===== src/rtl/bcd_pkg.sv =====
// Shared definitions for the BCD <-> binary converters: digit width, nibble
// correction constants and the common IDLE/SHIFT/DONE state encoding.
package bcd_pkg;

    localparam int DIGIT_W = 4;

    // Reverse double dabble uses (>= 8, -3); the forward converter uses (>= 5, +3).
    localparam logic [DIGIT_W-1:0] CORR_THRESH = 4'd8;
    localparam logic [DIGIT_W-1:0] CORR_SUB    = 4'd3;

    typedef enum logic [1:0] {
        ST_IDLE  = 2'd0,
        ST_SHIFT = 2'd1,
        ST_DONE  = 2'd2
    } conv_state_e;

    function automatic logic nibble_is_bcd(input logic [DIGIT_W-1:0] nib);
        return nib <= 4'd9;
    endfunction

endpackage


===== src/rtl/bcd_digit_corr.sv =====
// One BCD nibble correction step of the reverse double dabble:
// after a right shift, any nibble >= 8 has 3 subtracted (4-bit, no borrow).
module bcd_digit_corr
    import bcd_pkg::*;
(
    input  logic [3:0] nib_i,
    output logic [3:0] nib_o
);

    assign nib_o = (nib_i >= CORR_THRESH) ? (nib_i - CORR_SUB) : nib_i;

endmodule


===== src/rtl/bcd_to_bin_converter.sv =====
// Sequential BCD-to-binary converter (reverse double dabble), busy/rdy handshake.
// Optional input digit check enabled by defining BCD2BIN_DIGIT_CHECK_EN.
module bcd_to_bin_converter
    import bcd_pkg::*;
#(
    parameter int DIGITS    = 6,
    parameter int BIN_WIDTH = 20
) (
    input  logic                       clk,
    input  logic                       rst_n,
    input  logic                       en,
    input  logic [DIGIT_W*DIGITS-1:0]  data_i,
    output logic [BIN_WIDTH-1:0]       data_o,
    output logic                       busy_o,
    output logic                       rdy_o,
    output logic                       err_o
);

    localparam int BCD_W = DIGIT_W * DIGITS;
    localparam int SR_W  = BCD_W + BIN_WIDTH;
    localparam int CNT_W = $clog2(BIN_WIDTH + 1);

    // The largest BCD input must be representable in the binary result.
    if ((64'(10) ** DIGITS) > (64'(1) << BIN_WIDTH)) begin : g_cfg_check
        $error("bcd_to_bin_converter: 10**DIGITS exceeds 2**BIN_WIDTH");
    end

    conv_state_e          state_q, state_d;
    logic [SR_W-1:0]      sr_q, sr_d;
    logic [CNT_W-1:0]     cnt_q, cnt_d;
    logic [BIN_WIDTH-1:0] data_q, data_d;
    logic                 busy_q, busy_d;
    logic                 rdy_q, rdy_d;
    logic                 err_q, err_d;
    logic                 bad_q, bad_d;
    logic                 start_bad;

    logic [SR_W-1:0]      sr_shift;
    logic [SR_W-1:0]      sr_corr;

    assign sr_shift = sr_q >> 1;
    assign sr_corr[BIN_WIDTH-1:0] = sr_shift[BIN_WIDTH-1:0];

    for (genvar gi = 0; gi < DIGITS; gi++) begin : g_corr
        bcd_digit_corr u_corr (
            .nib_i (sr_shift[BIN_WIDTH + gi*DIGIT_W +: DIGIT_W]),
            .nib_o (sr_corr [BIN_WIDTH + gi*DIGIT_W +: DIGIT_W])
        );
    end

`ifdef BCD2BIN_DIGIT_CHECK_EN
    logic [DIGITS-1:0] nib_bad;
    for (genvar gi = 0; gi < DIGITS; gi++) begin : g_chk
        assign nib_bad[gi] = !nibble_is_bcd(data_i[gi*DIGIT_W +: DIGIT_W]);
    end
    assign start_bad = |nib_bad;
`else
    assign start_bad = 1'b0;
`endif

    always_comb begin
        state_d = state_q;
        sr_d    = sr_q;
        cnt_d   = cnt_q;
        data_d  = data_q;
        busy_d  = busy_q;
        rdy_d   = 1'b0;
        err_d   = err_q;
        bad_d   = bad_q;
        case (state_q)
            ST_IDLE: begin
                if (en) begin
                    sr_d    = {data_i, {BIN_WIDTH{1'b0}}};
                    cnt_d   = '0;
                    busy_d  = 1'b1;
                    bad_d   = start_bad;
                    state_d = ST_SHIFT;
                end
            end
            ST_SHIFT: begin
                sr_d  = sr_corr;
                cnt_d = cnt_q + CNT_W'(1);
                if (cnt_q == CNT_W'(BIN_WIDTH - 1)) begin
                    state_d = ST_DONE;
                end
            end
            ST_DONE: begin
                // Invalid input still runs the full schedule so timing is data-independent.
                data_d  = bad_q ? '0 : sr_q[BIN_WIDTH-1:0];
                err_d   = bad_q;
                rdy_d   = 1'b1;
                busy_d  = 1'b0;
                state_d = ST_IDLE;
            end
            default: begin
                state_d = ST_IDLE;
            end
        endcase
    end

    always_ff @(posedge clk or negedge rst_n) begin
        if (!rst_n) begin
            state_q <= ST_IDLE;
            sr_q    <= '0;
            cnt_q   <= '0;
            data_q  <= '0;
            busy_q  <= 1'b0;
            rdy_q   <= 1'b0;
            err_q   <= 1'b0;
            bad_q   <= 1'b0;
        end else begin
            state_q <= state_d;
            sr_q    <= sr_d;
            cnt_q   <= cnt_d;
            data_q  <= data_d;
            busy_q  <= busy_d;
            rdy_q   <= rdy_d;
            err_q   <= err_d;
            bad_q   <= bad_d;
        end
    end

    assign data_o = data_q;
    assign busy_o = busy_q;
    assign rdy_o  = rdy_q;
    assign err_o  = err_q;

endmodule

===== config.mk =====
export PLATFORM = asap7
export DESIGN_NAME = bcd_to_bin_converter
export DESIGN_NICKNAME = d
export VERILOG_FILES = /design/src/rtl/bcd_pkg.sv /design/src/rtl/bcd_digit_corr.sv /design/src/rtl/bcd_to_bin_converter.sv
export SDC_FILE = /design/constraint.sdc
export NUM_CORES = 1
export LEC_CHECK = 0
export ABC_AREA = 1
export BUFFER_PORTS_ARGS = -buffer_cell BUFx2_ASAP7_75t_R
export CORE_MARGIN = 3
export CORE_UTILIZATION = 56
export CORNER = TC
export DETAILED_ROUTE_END_ITERATION = 8
export GPL_ROUTABILITY_DRIVEN = 1
export GPL_TIMING_DRIVEN = 0
export PLACE_DENSITY_LB_ADDON = 0.3
export RECOVER_POWER = 100
export SLEW_MARGIN = 20
export SYNTH_ARGS = -nofsm -noshare
export SYNTH_HDL_FRONTEND = slang
export SYNTH_SLANG_ARGS = --single-unit

===== constraint.sdc =====
# times in ps, capacitances in fF
create_clock -name clk -period 260 [get_ports clk]
set_input_delay 13 -clock clk [delete_from_list [all_inputs] [get_ports clk]]
set_output_delay 13 -clock clk [all_outputs]
set_load 0.5 [all_outputs]

==> results, run 1 <==
- The number of synthesized register bits is 73.
- The synthesized netlist occupies a cell area of roughly 56 um^2.
- Overall power consumption after layout is estimated at approximately 1.8 mW.
- STA classifies the critical path endpoint as a flop.
- After filler insertion, the fill cell instance count of the layout stands at between 500 and 600.
- The total congestion overflow is 0.
- At the end of the flow the core is filled with cells to between 70% and 80%.
- For this design, the slowest cell found on the critical path is DFFASRHQNx1_ASAP7_75t_R.
- The maximum single-stage delay on the critical path is approximately 68 ps.
- Dividing total power by cell area gives a power density of between 20000 and 30000 nW/um^2.
- After Yosys synthesis, XOR and XNOR cells account for about 1.7% of the synthesized area.
- On the critical path the largest part of the delay comes from buffers and inverters.
- The data arrival time of the critical path is between 200 and 300 ps.
- The initialized floorplan defines 36 standard-cell rows.
- The synthesized design spends more area on one cell type than any other, namely DFFASRHQNx1_ASAP7_75t_R.
- Sequential elements use 49.0% of the synthesized area.
- The startpoint of the worst-slack reg-to-reg timing path is state_q[0].
- Together, buffers and inverters on the worst path number 4.
- The worst-case clock buffer depth is 2.
- The worst hold path begins at data_i[21].
- The starting utilization of the core area is 58.1%.
- 50 I/O pins were placed.
- The average instance in the mapped netlist occupies 0.147 um^2.
- Measured against its own limit, the worst slew margin works out to -0.698%.
- Entering global routing, the biggest net connects 74 pins.
- The first routing iteration left 56 violations.
- The root buffer cell is BUFx2_ASAP7_75t_R.
- The first detailed-routing pass ran for 4 iterations.
- The height of the die is approximately 16 um.
- The detail route stage leaves a number of antenna-violating nets equal to 0.
- The global placer's final weighted congestion is approximately 0.52.
- The floorplan step defined a die boundary enclosing between 200 and 300 um^2.
- The relative area change from synthesis to final layout is 27.7%.
- The floorplan step set the die width to between 15 and 20 um.
- Once placement completed, the tool counted placed cells totaling 575.
- On the final layout, the worst hold slack is roughly 1.8 ps.
- The critical path goes through BUFx6f > AOI21x1 > BUFx6f > BUFx4f > OAI21x1 > BUFx2 > OAI21x1.
- By startpoint and endpoint, the worst setup path is classified as reg2reg.
- In this run the static leakage power is 50.8 nW.
- After synthesis, the cell types taking the most area are DFFASRHQNx1_ASAP7_75t_R (49%), OAI21x1_ASAP7_75t_R (8.7%), NOR2x1_ASAP7_75t_R (8.2%), INVx1_ASAP7_75t_R (4.8%), AO21x1_ASAP7_75t_R (4.6%).
- In this run the worst path has a maximum fanout of 10.
- The finished layout cell area is a little over 70 um^2.
- The clock transition time at the flip-flop clock pins of the worst setup and hold paths is approximately 38 ps.
- After detailed routing, the number of remaining DRC violations is 0.
- The post-route netlist has between 30% and 40% of its cells at a drive strength greater than 1.
- The checks that failed: slew limit.
- In the synthesized netlist, the number of instances is 383.
- The fraction of the mapped netlist area in adder cells is 0%.
- The number of vias per cell is roughly 6.0.
- The hold violation total from the final report is 0.
- The most critical setup path has its startpoint at state_q[0].
- The total wirelength of the detailed-routed design is 1170 um.
- The average wire per standard cell is 1.75 um.
- The clock drives between 70 and 80 sinks.
- Summed over all nets, the half-perimeter wirelength after detailed placement is slightly above 800 um.
- The max capacitance violation total is 0.
- Summing the areas of all compound-gate instances in the mapped netlist gives approximately 25% of the synthesized area.
- STA classifies the critical path startpoint as a flop.
- Counting the buffers created by CTS gives 9.
- The post-place instance area is 65.2 um^2.
- The final sum of negative setup slack is 0 ps.
- The area inside the core boundary is about 97 um^2.
- Synthesis instantiated 26 different standard cells from the library.
- The number of synthesis warnings is 1.
- The first global-routing pass estimated 1890 um of wire.
- The number of global-route vias before repair is around 3900.
- The final period utilization is a little over nine tenths.
- The count of input and output buffers is 48.
- The achievable clock frequency is approximately 4.0 GHz.
- The maximum VDD drop is 8.35 mV.
- The vias after detailed routing is 3978.
- The number of H-tree levels is 3.
- Setup violations remaining at the end of the flow were counted as 0.
- In the post-route analysis, the smallest setup slack over all paths is 10.7 ps.
- The post-route clock skew is about 5.5 ps.
- In the final design database the tool counted 616 nets.
- The required time at the endpoint of the critical path is roughly 310 ps.
- The classification of the worst-slack hold path is in2reg.
- The number of inserted diodes is 0.
- After the flow finishes, the layout carries non-filler instances totaling roughly 670.
- Setup repair after global routing left no endpoint under its margin.
- The combinational family with the most area after synthesis is compound AO/OA/AOI/OAI gates.
- The setup slack at placement is about 15 ps.
- The TritonCTS clock tree is done.
- For the pin with the worst max-slew slack, the measured transition is approximately 320 ps.
- The run finished, with violations left.
- Global routing used 5.55% of the available tracks across all layers.
- The clock latency on the worst-skew pair is 64 ps.
- Summing the areas of all and, or, nand and nor instances in the mapped netlist gives 13.9% of the synthesized area.
- The area share of the largest cell type after synthesis is between 40% and 50%.
- The number of slew-limit violations in the final report was 18.
- The clock period could shrink to 249 ps.
==> worst paths after layout <==
kind | depth (start not counted) | end | slack (ps)
setup / recovery | 7 | sr_q[33] | 11
hold / removal | 5 | sr_q[41] | 2
setup reg to reg | 7 | sr_q[33] | 11
hold reg to reg | 1 | sr_q[19] | 55
max in group asynchronous | 3 | busy_o | 151
min in group asynchronous | 3 | data_o[6] | 43
==> cell usage in the layout (no fill, tap or decap), drive strengths merged <==
| master | synthesis | final |
|---|---|---|
| XNOR2 | 1 | 1 |
| OAI22 | 8 | 8 |
| AO21 | 30 | 30 |
| AND3 | 2 | 2 |
| OAI21 | 42 | 42 |
| XOR2 | 5 | 5 |
| AND2 | 6 | 6 |
| AOI21 | 18 | 18 |
| OR3 | 1 | 1 |
| DFFASRHQN | 73 | 73 |
| NOR2 | 53 | 53 |
| TIELO | 1 | 1 |
| NAND2 | 26 | 26 |
| TIEHI | 1 | 73 |
| AO22 | 19 | 19 |
| BUF | 24 | 160 |
| OA21 | 6 | 6 |
| AND4 | 1 | 1 |
| INV | 66 | 69 |
==> metal layers <==
layer	wire length [um]	GRT usage, %
M4	125	1.88
M7	0	0
M5	51	2.04
M2	408	11.7
M3	582	11.3
M6	0	0
==> state kept, by name, indices dropped and copies added, names as in the netlist <==
signal   count
rdy_o        1
state_q      2
cnt_q        5
data_o      20
sr_q        44
busy_o       1
==> Yosys cell counts <==
cell type / instances
OAI21x1_ASAP7_75t_R: 42
AO22x1_ASAP7_75t_R: 1
DFFASRHQNx1_ASAP7_75t_R: 73
XOR2x2_ASAP7_75t_R: 5
TIEHIx1_ASAP7_75t_R: 1
NAND2x2_ASAP7_75t_R: 1
OR3x1_ASAP7_75t_R: 1
AO21x1_ASAP7_75t_R: 30
AO22x2_ASAP7_75t_R: 18
TIELOx1_ASAP7_75t_R: 1
BUFx12f_ASAP7_75t_R: 2
NAND2x1_ASAP7_75t_R: 25
INVx2_ASAP7_75t_R: 3
NOR2x1_ASAP7_75t_R: 53
XNOR2x2_ASAP7_75t_R: 1
BUFx6f_ASAP7_75t_R: 7
AND2x2_ASAP7_75t_R: 6
INVx1_ASAP7_75t_R: 62
OAI22x1_ASAP7_75t_R: 8
OA21x2_ASAP7_75t_R: 6
AND4x1_ASAP7_75t_R: 1
BUFx3_ASAP7_75t_R: 5
BUFx2_ASAP7_75t_R: 10
AOI21x1_ASAP7_75t_R: 18
AND3x1_ASAP7_75t_R: 2
INVx5_ASAP7_75t_R: 1
==> worst register-to-register path, stage delays in order, from the launching register on <==
cell                     delay [ps]
DFFASRHQNx1_ASAP7_75t_R          68
BUFx6f_ASAP7_75t_R               27
AOI21x1_ASAP7_75t_R              20
BUFx6f_ASAP7_75t_R               29
BUFx4f_ASAP7_75t_R               35
OAI21x1_ASAP7_75t_R              19
BUFx2_ASAP7_75t_R                22
OAI21x1_ASAP7_75t_R              12
==> cell type report <==
class                      instances  area (um^2)  area share (%)
buffer                            24         2.57            3.56
clock buffer                      13         1.31            1.82
clock inverter                     3        0.248           0.344
inverter                          66         3.00            4.17
multi-input combinational        218         22.9            31.8
sequential                        73         27.7            38.4
tap                               72         2.10            2.91
tie                               74         3.24            4.49
timing repair buffer             123         9.03            12.5
==> power by group <==
part | total, mW | switching [mW] | leakage (nW) | internal [mW]
Combinational | 0.971 | 0.500 | 36.4 | 0.471
Clock | 0.209 | 0.120 | 1.82 | 0.0889
Sequential | 0.639 | 0.100 | 12.5 | 0.539
==> cell families after synthesis <==
family | after synthesis
AND/OR/NAND/NOR | 89
flip-flops | 73
buffers and inverters | 90
AO/OA/AOI/OAI | 123
other | 2
XOR/XNOR | 6
==> timing repair <==
action / in CTS / in global routing
endpoints found under the hold margin: 98 / 6
endpoints found under the setup margin: 0 / 12
hold buffers: 69 / 2
gates resized for setup: 0 / 1
setup buffers: 0 / 4
No activity file was read; power rests on OpenSTA's default activity.
==> inputs of run 2 (changes only) <==
- clock period: 260 -> 250 ps (I/O delays scaled with it)
==> run 2 against run 1 <==
Compared with the run above: the run still ends with slew limit unresolved; via count increased by 1.0%; final cell count unchanged; first-iteration DRC count increased by 25%; final area unchanged; largest cell class unchanged; non-clock buffer count unchanged; critical path depth increased by 1.
==> results, run 2 (same netlist as run 1, synthesis figures left out) <==
- Setup repair after global routing left no endpoint under its margin.
- Detailed placement ended at an HPWL of between 800 and 900 um.
- Counting every sink on the clock net gives 73.
- Clock-pin slew was measured on the worst setup and hold paths at 37 ps.
- After detailed routing, the average wire length per cell comes to about 1.8 um.
- The number of vias per cell is 6.03.
- The height of the die is approximately 16 um.
- The most frequent standard cell in the layout excluding fill and tap cells is BUFx2_ASAP7_75t_R.
- In the routed design, unresolved DRC markers number 0.
- The share of power burned in combinational logic is 52.3%.
- Across the VDD grid, the largest voltage drop is 7.91 mV.
- Along the worst path, the maximum fanout reaches 10.
- The root buffer cell chosen for the clock tree is BUFx2_ASAP7_75t_R.
- The maximum number of pins on one net before global-route repair is 74.
- Setup violations remaining at the end of the flow were counted as 0.
- The floorplan die width is ~16 um.
- The global placer's final weighted congestion is between 0.5 and 0.6.
- The number of rows in the core area is 36.
- The total congestion overflow is 0.
- Global routing consumed, over all layers together, 5.58% of the routing resources.
- The standby leakage power is 50.2 nW.
- The hold violation total from the final report came to 0.
- The cell-internal power is 1.11 mW.
- The sequential group share of total power is between 30% and 40%.
- Cells with a size suffix above 1 make up roughly a third of the layout.
- Compared with the post-synthesis result, the final layout area differs by 27.7%.
- The element type at the critical path end is a flop.
- The die covers between 200 and 300 um^2.
- The startpoint type of the worst setup path is a flop.
- Global routing used ~1.8% of the available M4 tracks.
- In the global route stage, M2 resource usage came out at 11.8%.
- In the final design database the tool counted 616 nets.
- The worst setup path is of the reg2reg kind.
- The number of global-route vias before repair is 3933.
- The checks that failed: slew limit.
- The most heavily used metal layer in global routing is M2.
- The I/O pin total is 50.
- On the final layout, the worst hold slack is roughly 1.7 ps.
- Port buffering added between 40 and 50 buffers.
- The total wirelength of the detailed-routed design is about 1200 um.
- The max capacitance violation total is 0.
- The transition time at the pin with the least slew margin is 321 ps.
- The final sum of negative setup slack is 0 ps.
- The area inside the core boundary is between 90 and 100 um^2.
- Net switching is 39.9% of the power.
- In this run the power density over the cells is approximately 26000 nW/um^2.
- For the final database, setup skew stands at 6.23 ps.
- The register with the most flip-flops is sr_q.
- The worst path in the final design needs a cycle of about 240 ps, including I/O delays and setup.
- The relative slew slack is -0.460%.
- For the worst-skew pair, the clock arrives at the later sink with an insertion delay of about 65 ps.
- In this run the deepest clock path goes through 2 buffers.
- Leaving out fill and tap cells, the most frequent cells in the layout are BUFx2_ASAP7_75t_R (140), DFFASRHQNx1_ASAP7_75t_R (73), TIEHIx1_ASAP7_75t_R (73).
- The flow ran to the end, but the final reports show violations.
- For the worst setup path, the data required time is 297 ps.
- The achievable clock frequency is roughly 4.2 GHz.
- The first global-routing pass estimated between 1500 and 2000 um of wire.
- After the first detailed-routing iteration, the DRC count stood at 70.
- Before antenna repair, the detailed router went through 4 iterations.
- The share of total power dissipated in the clock network is 11.7%.
- In this run the power spent charging and discharging nets is 0.737 mW.
- The starting utilization of the core area is about three fifths.
- The number of flip-flops under the largest register name is 44.
- Clock tree synthesis inserted a total of 9 buffers.
- The data arrival time of the critical path is between 200 and 300 ps.
- Global routing consumed, on the M3 layer, approximately 11% of the routing resources.
- The vias after detailed routing is between 4000 and 5000.
- The classification of the worst-slack hold path is in2reg.
- The final period utilization is a little over nine tenths.
- The TritonCTS clock tree is done.
- The number of slew-limit violations in the final report is 31.
- The number of nets still failing antenna checks after routing is 0.
- The H-tree was split into 3 levels.
- The number of antenna diodes in the final layout is 0.
[run 2: cell types whose count changed in the layout (fill, tap and decap cells not counted)]
cell / change
AO22x1_ASAP7_75t_R: +7
AO22x2_ASAP7_75t_R: -7
BUFx2_ASAP7_75t_R: -3
BUFx3_ASAP7_75t_R: +2
BUFx4f_ASAP7_75t_R: -1
BUFx6f_ASAP7_75t_R: +2
INVx1_ASAP7_75t_R: +1
INVx3_ASAP7_75t_R: -1
[run 2: what timing repair did]
| item | in CTS | in global routing |
|---|---|---|
| gates resized for setup | 0 | 1 |
| hold buffers | 70 | 2 |
| setup buffers | 0 | 3 |
| hold endpoints to repair | 98 | 6 |
| endpoints found under the setup margin | 0 | 27 |
[run 2: layout make-up]
cell class	count	area, um^2
repair buffers	123	9.01
tie cells	74	3.24
clock inverters	3	0.248
clock buffers	13	1.31
inverters	66	2.97
fillers	491	25.0
well taps	72	2.10
plain buffers	24	2.71
multi-input cells	218	22.8
flip-flops and latches	73	27.7
[run 2: through the flow]
step	instance area [um^2]	std cells	total power [mW]	util (%)	setup WS, ps
4_1_cts	71.9	661	1.87	74.0	1.07
3_3_place_gp	65.2	575	1.61	67.1	9.02
3_5_place_dp	65.2	575	1.64	67.1	5.25
6_report	72.1	666	1.85	74.2	13.0
2_1_floorplan	59.6	455	1.47	-	25.0
5_1_grt	72.1	666	1.92	74.2	6.19
[run 2: final timing paths]
check | from | to | slack, ps | cells after the start
setup / recovery | state_q[0] | sr_q[39] | 13 | 8
hold / removal | data_i[21] | sr_q[41] | 2 | 5
setup reg to reg | state_q[0] | sr_q[39] | 13 | 8
hold reg to reg | sr_q[19] | sr_q[19] | 55 | 1
max in group asynchronous | rst_n | cnt_q[2] | 146 | 3
min in group asynchronous | rst_n | data_o[6] | 43 | 3
[run 2: per-layer routing]
metal | share of wire, % | wire length [um]
M2 | 36 | 419
M3 | 49 | 574
M4 | 11 | 128
M5 | 4.7 | 55
M6 | 0 | 0
M7 | 0 | 0
[run 2: power by group through the flow]
stage	Clock (mW)	Sequential (mW)	Combinational [mW]
final	0.217	0.665	0.966
after global routing	0.228	0.674	1.02
after CTS	0.217	0.665	0.983
after detailed placement	0	0.677	0.959
after global placement	0	0.673	0.941
after floorplan	0	0.664	0.809
[run 2: worst max-delay path, cell delays in order (launching register included)]
cell and delay, ps:
DFFASRHQNx1_ASAP7_75t_R 68, BUFx6f_ASAP7_75t_R 27, INVx5_ASAP7_75t_R 16, NAND2x2_ASAP7_75t_R 16
BUFx12f_ASAP7_75t_R 24, BUFx12f_ASAP7_75t_R 22, NOR2x1_ASAP7_75t_R 13, OAI21x1_ASAP7_75t_R 12
AOI21x1_ASAP7_75t_R 13
==> inputs of run 3 (changes only) <==
- PLACE_DENSITY: unset -> 0.78
- PLACE_DENSITY_LB_ADDON: 0.3 -> unset
==> run 3 against run 2 <==
Compared with the run above: the run still ends with slew limit unresolved; final area rose by 1.1%; die area did not move; count of clock-buffer cells in the layout decreased by 2; register-to-register slack lost 6 ps; sequential share of layout area decreased by 0.41 points; non-clock buffer count grew 5; clock skew is 0.50 ps higher; global-route usage fell by 0.16 points; clock power decreased by 4%; largest cell class unchanged; highest routed layer unchanged.
==> results, run 3 (same netlist as run 1, synthesis figures left out) <==
- The top cell types in the final layout, fill and taps aside, are BUFx2_ASAP7_75t_R (142), DFFASRHQNx1_ASAP7_75t_R (73), TIEHIx1_ASAP7_75t_R (73).
- From bottom edge to top edge, the die measures 16.0 um.
- The number of global-route vias before repair is 3795.
- The worst-case clock buffer depth is 2.
- Port buffering added 48 buffers.
- Once placement finished, the instance area stood at 65.2 um^2.
- In the routed layout, each cell is associated on average with a via count of approximately 5.9.
- The final route contains ~4000 vias.
- The post-route clock skew is between 6 and 7 ps.
- The tree built by TritonCTS fans out to 73 sinks.
- In this run the worst hold path is classified as in2reg.
- The global-route wire length before repair is ~1800 um.
- At the later pin of the worst-skew pair, clock insertion delay measures around 66 ps.
- The maximum VDD drop is between 8 and 9 mV.
- The number of flip-flops under the largest register name is 44.
- The switching fraction of total power is approximately two fifths.
- The share of total power dissipated in the clock network is between 10% and 20%.
- The switching power is about 0.75 mW.
- Global routing finished with a remaining overflow of 0.
- The global placer's final weighted congestion is a little over 0.5.
- The total of fill cells in the finished design is 502.
- The detailed router finished its first iteration with 75 violations.
- The die is between 15 and 20 um wide.
- The area growth from synthesis to layout is 29.1%.
- The sequential group share of total power is 35.3%.
- STA classifies the critical path endpoint as a flop.
- For this run, the slowest stage of the critical path takes a little under 70 ps.
- Global routing consumed, over all layers together, about 5.4% of the routing resources.
- The library cell used most frequently in the layout, excluding fill and tap cells, is BUFx2_ASAP7_75t_R.
- The checks that failed: slew limit.
- The number of endpoints failing setup at the final stage is 0.
- The root buffer cell is BUFx2_ASAP7_75t_R.
- Cell internal power was estimated by the tool at between 1 and 1.5 mW.
- The number of rows in the core area is 36.
- The slowest stage of the critical path belongs to the cell DFFASRHQNx1_ASAP7_75t_R.
- The max capacitance violation total is 0.
- The flow ran to the end, but the final reports show violations.
- The number of H-tree levels is 3.
- The startpoint type of the worst setup path is a flop.
- The worst register-to-register path begins at state_q[0].
- The register with the most flip-flops is sr_q.
- The critical path goes through BUFx6f > INVx6 > NAND2x2 > INVx2 > BUFx2 > AO22x2.
- Of the available clock period, the critical path in the final layout requires between 90% and 100%.
- The residual DRC count is 0.
- The relative slew slack is -0.119%.
- The full die area is roughly 260 um^2.
- The total iterations of the first detailed-routing run is 2.
- Entering global routing, the biggest net connects 74 pins.
- The routed design has roughly 1100 um of wire.
- The core region is approximately 100 um^2.
- The number of slew-limit violations in the final report is 11.
- The worst hold path begins at data_i[11].
- Counting tap cells, the placed design contains a total of around 580 instances.
- Detailed placement finished with a half-perimeter wire length of between 700 and 800 um.
- At the end of the flow, the number of nets in the layout was 621.
- The startpoint of the worst setup timing path is state_q[0].
- After clock tree synthesis, the clock-pin slew on the worst setup and hold paths is between 40 and 50 ps.
- The share of power burned in combinational logic is between 50 and 60%.
- Setup repair after global routing could not meet its margin everywhere.
- The required time at the endpoint of the critical path is 299 ps.
- The TritonCTS clock tree is done.
- In this run the count of I/O pins placed on the die edge is 50.
- The repair_antennas step left the layout with diodes totalling 0.
- The detail route stage leaves a number of antenna-violating nets equal to 0.
- For flop-to-flop paths, the worst setup slack is approximately 6.7 ps.
- The hold violation total from the final report was 0.
- The routed design could run at a clock period as short as 243 ps.
- Summed over all failing endpoints, the final setup total negative slack is 0 ps.
- The finished layout holds around 670 standard cells, fillers aside.
- The finished cells cover approximately 73 um^2.
- Derived from the worst setup path, the maximum achievable clock frequency is just over 4 GHz.
- The analysis attributes to cell leakage a power of between 50 and 60 nW.
- The final core utilization is 75.0%.
- Along the worst path, the maximum fanout reaches 10.
- The number of clock buffers inserted by TritonCTS is 9.
- The transition time at the pin with the least slew margin is 320 ps.
- The starting utilization of the core area is just under 60%.
- The average wire per standard cell is roughly 1.7 um.
- The power per cell area is around 26000 nW/um^2.
- The setup path with the least slack is of type reg2reg.
- The data arrival time of the critical path is between 200 and 300 ps.
- The share of post-route cells with drive strength above 1 is approximately a third.
-- run 3: cell count changes in the layout (fill, tap and decap cells not counted) --
| cell | change |
|---|---|
| AO22x1_ASAP7_75t_R | -12 |
| BUFx4f_ASAP7_75t_R | +2 |
| BUFx3_ASAP7_75t_R | +1 |
| BUFx12f_ASAP7_75t_R | +2 |
| INVx4_ASAP7_75t_R | +1 |
| BUFx10_ASAP7_75t_R | -1 |
| INVx3_ASAP7_75t_R | +1 |
| INVx5_ASAP7_75t_R | -1 |
| BUFx6f_ASAP7_75t_R | -3 |
| INVx1_ASAP7_75t_R | -1 |
| BUFx2_ASAP7_75t_R | +2 |
| AO22x2_ASAP7_75t_R | +12 |
| INVx6_ASAP7_75t_R | +2 |
-- run 3: worst paths after layout --
path,to,cells past startpoint
worst max-delay path,sr_q[16],6
worst min-delay path,sr_q[31],6
worst max register to register,sr_q[16],6
worst min register to register,sr_q[0],1
max in group asynchronous,data_o[2],4
min in group asynchronous,data_o[3],3
-- run 3: power groups by stage --
stage	clock [mW]	sequential [mW]	combinational [mW]
detailed placement	0	0.675	0.954
finish	0.208	0.662	1.01
global placement	0	0.672	0.941
CTS	0.210	0.662	0.993
floorplan	0	0.664	0.809
global route	0.221	0.672	1.06
-- run 3: area by class of cell --
class / instances / area [um^2] / share of cell area (%)
timing repair buffer: 128 / 9.43 / 13.0
tie: 74 / 3.24 / 4.44
sequential: 73 / 27.7 / 38.0
multi-input combinational: 218 / 23.0 / 31.5
clock inverter: 5 / 0.452 / 0.620
tap: 72 / 2.10 / 2.88
clock buffer: 11 / 1.04 / 1.42
inverter: 66 / 3.02 / 4.14
buffer: 24 / 2.92 / 4.00
-- run 3: through the flow --
stage | hold WS, ps | power, mW | worst slack [ps]
2_1_floorplan | -8.66 | 1.47 | 25.0
3_3_place_gp | 37.1 | 1.61 | 8.46
3_5_place_dp | 38.1 | 1.63 | 5.15
4_1_cts | 5.05 | 1.87 | 4.41
5_1_grt | 3.29 | 1.96 | -2.00
6_report | 7.07 | 1.88 | 6.73
-- run 3: repair_timing --
action | in CTS | in global routing
setup endpoints to repair | 3 | 9
setup buffers | 2 | 5
hold buffers | 73 | 0
hold endpoints to repair | 98 | 0
gates resized for setup | 0 | 6
-- run 3: metal layers --
layer	global-route usage, %	up-vias	wire length (um)
M1	-	1563	-
M2	11.6	2157	418
M3	10.7	217	561
M4	2.00	41	106
M5	2.18	0	59
M6	0	0	0
M7	0	-	0
-- run 3: critical path, delay by kind of cell (launching register included) --
family                 cells  cell delay [ps]
DFF                        1               68
buffers and inverters      4              107
AOI/OAI and AO/OA          1               31
and+or+nand+nor            1               16
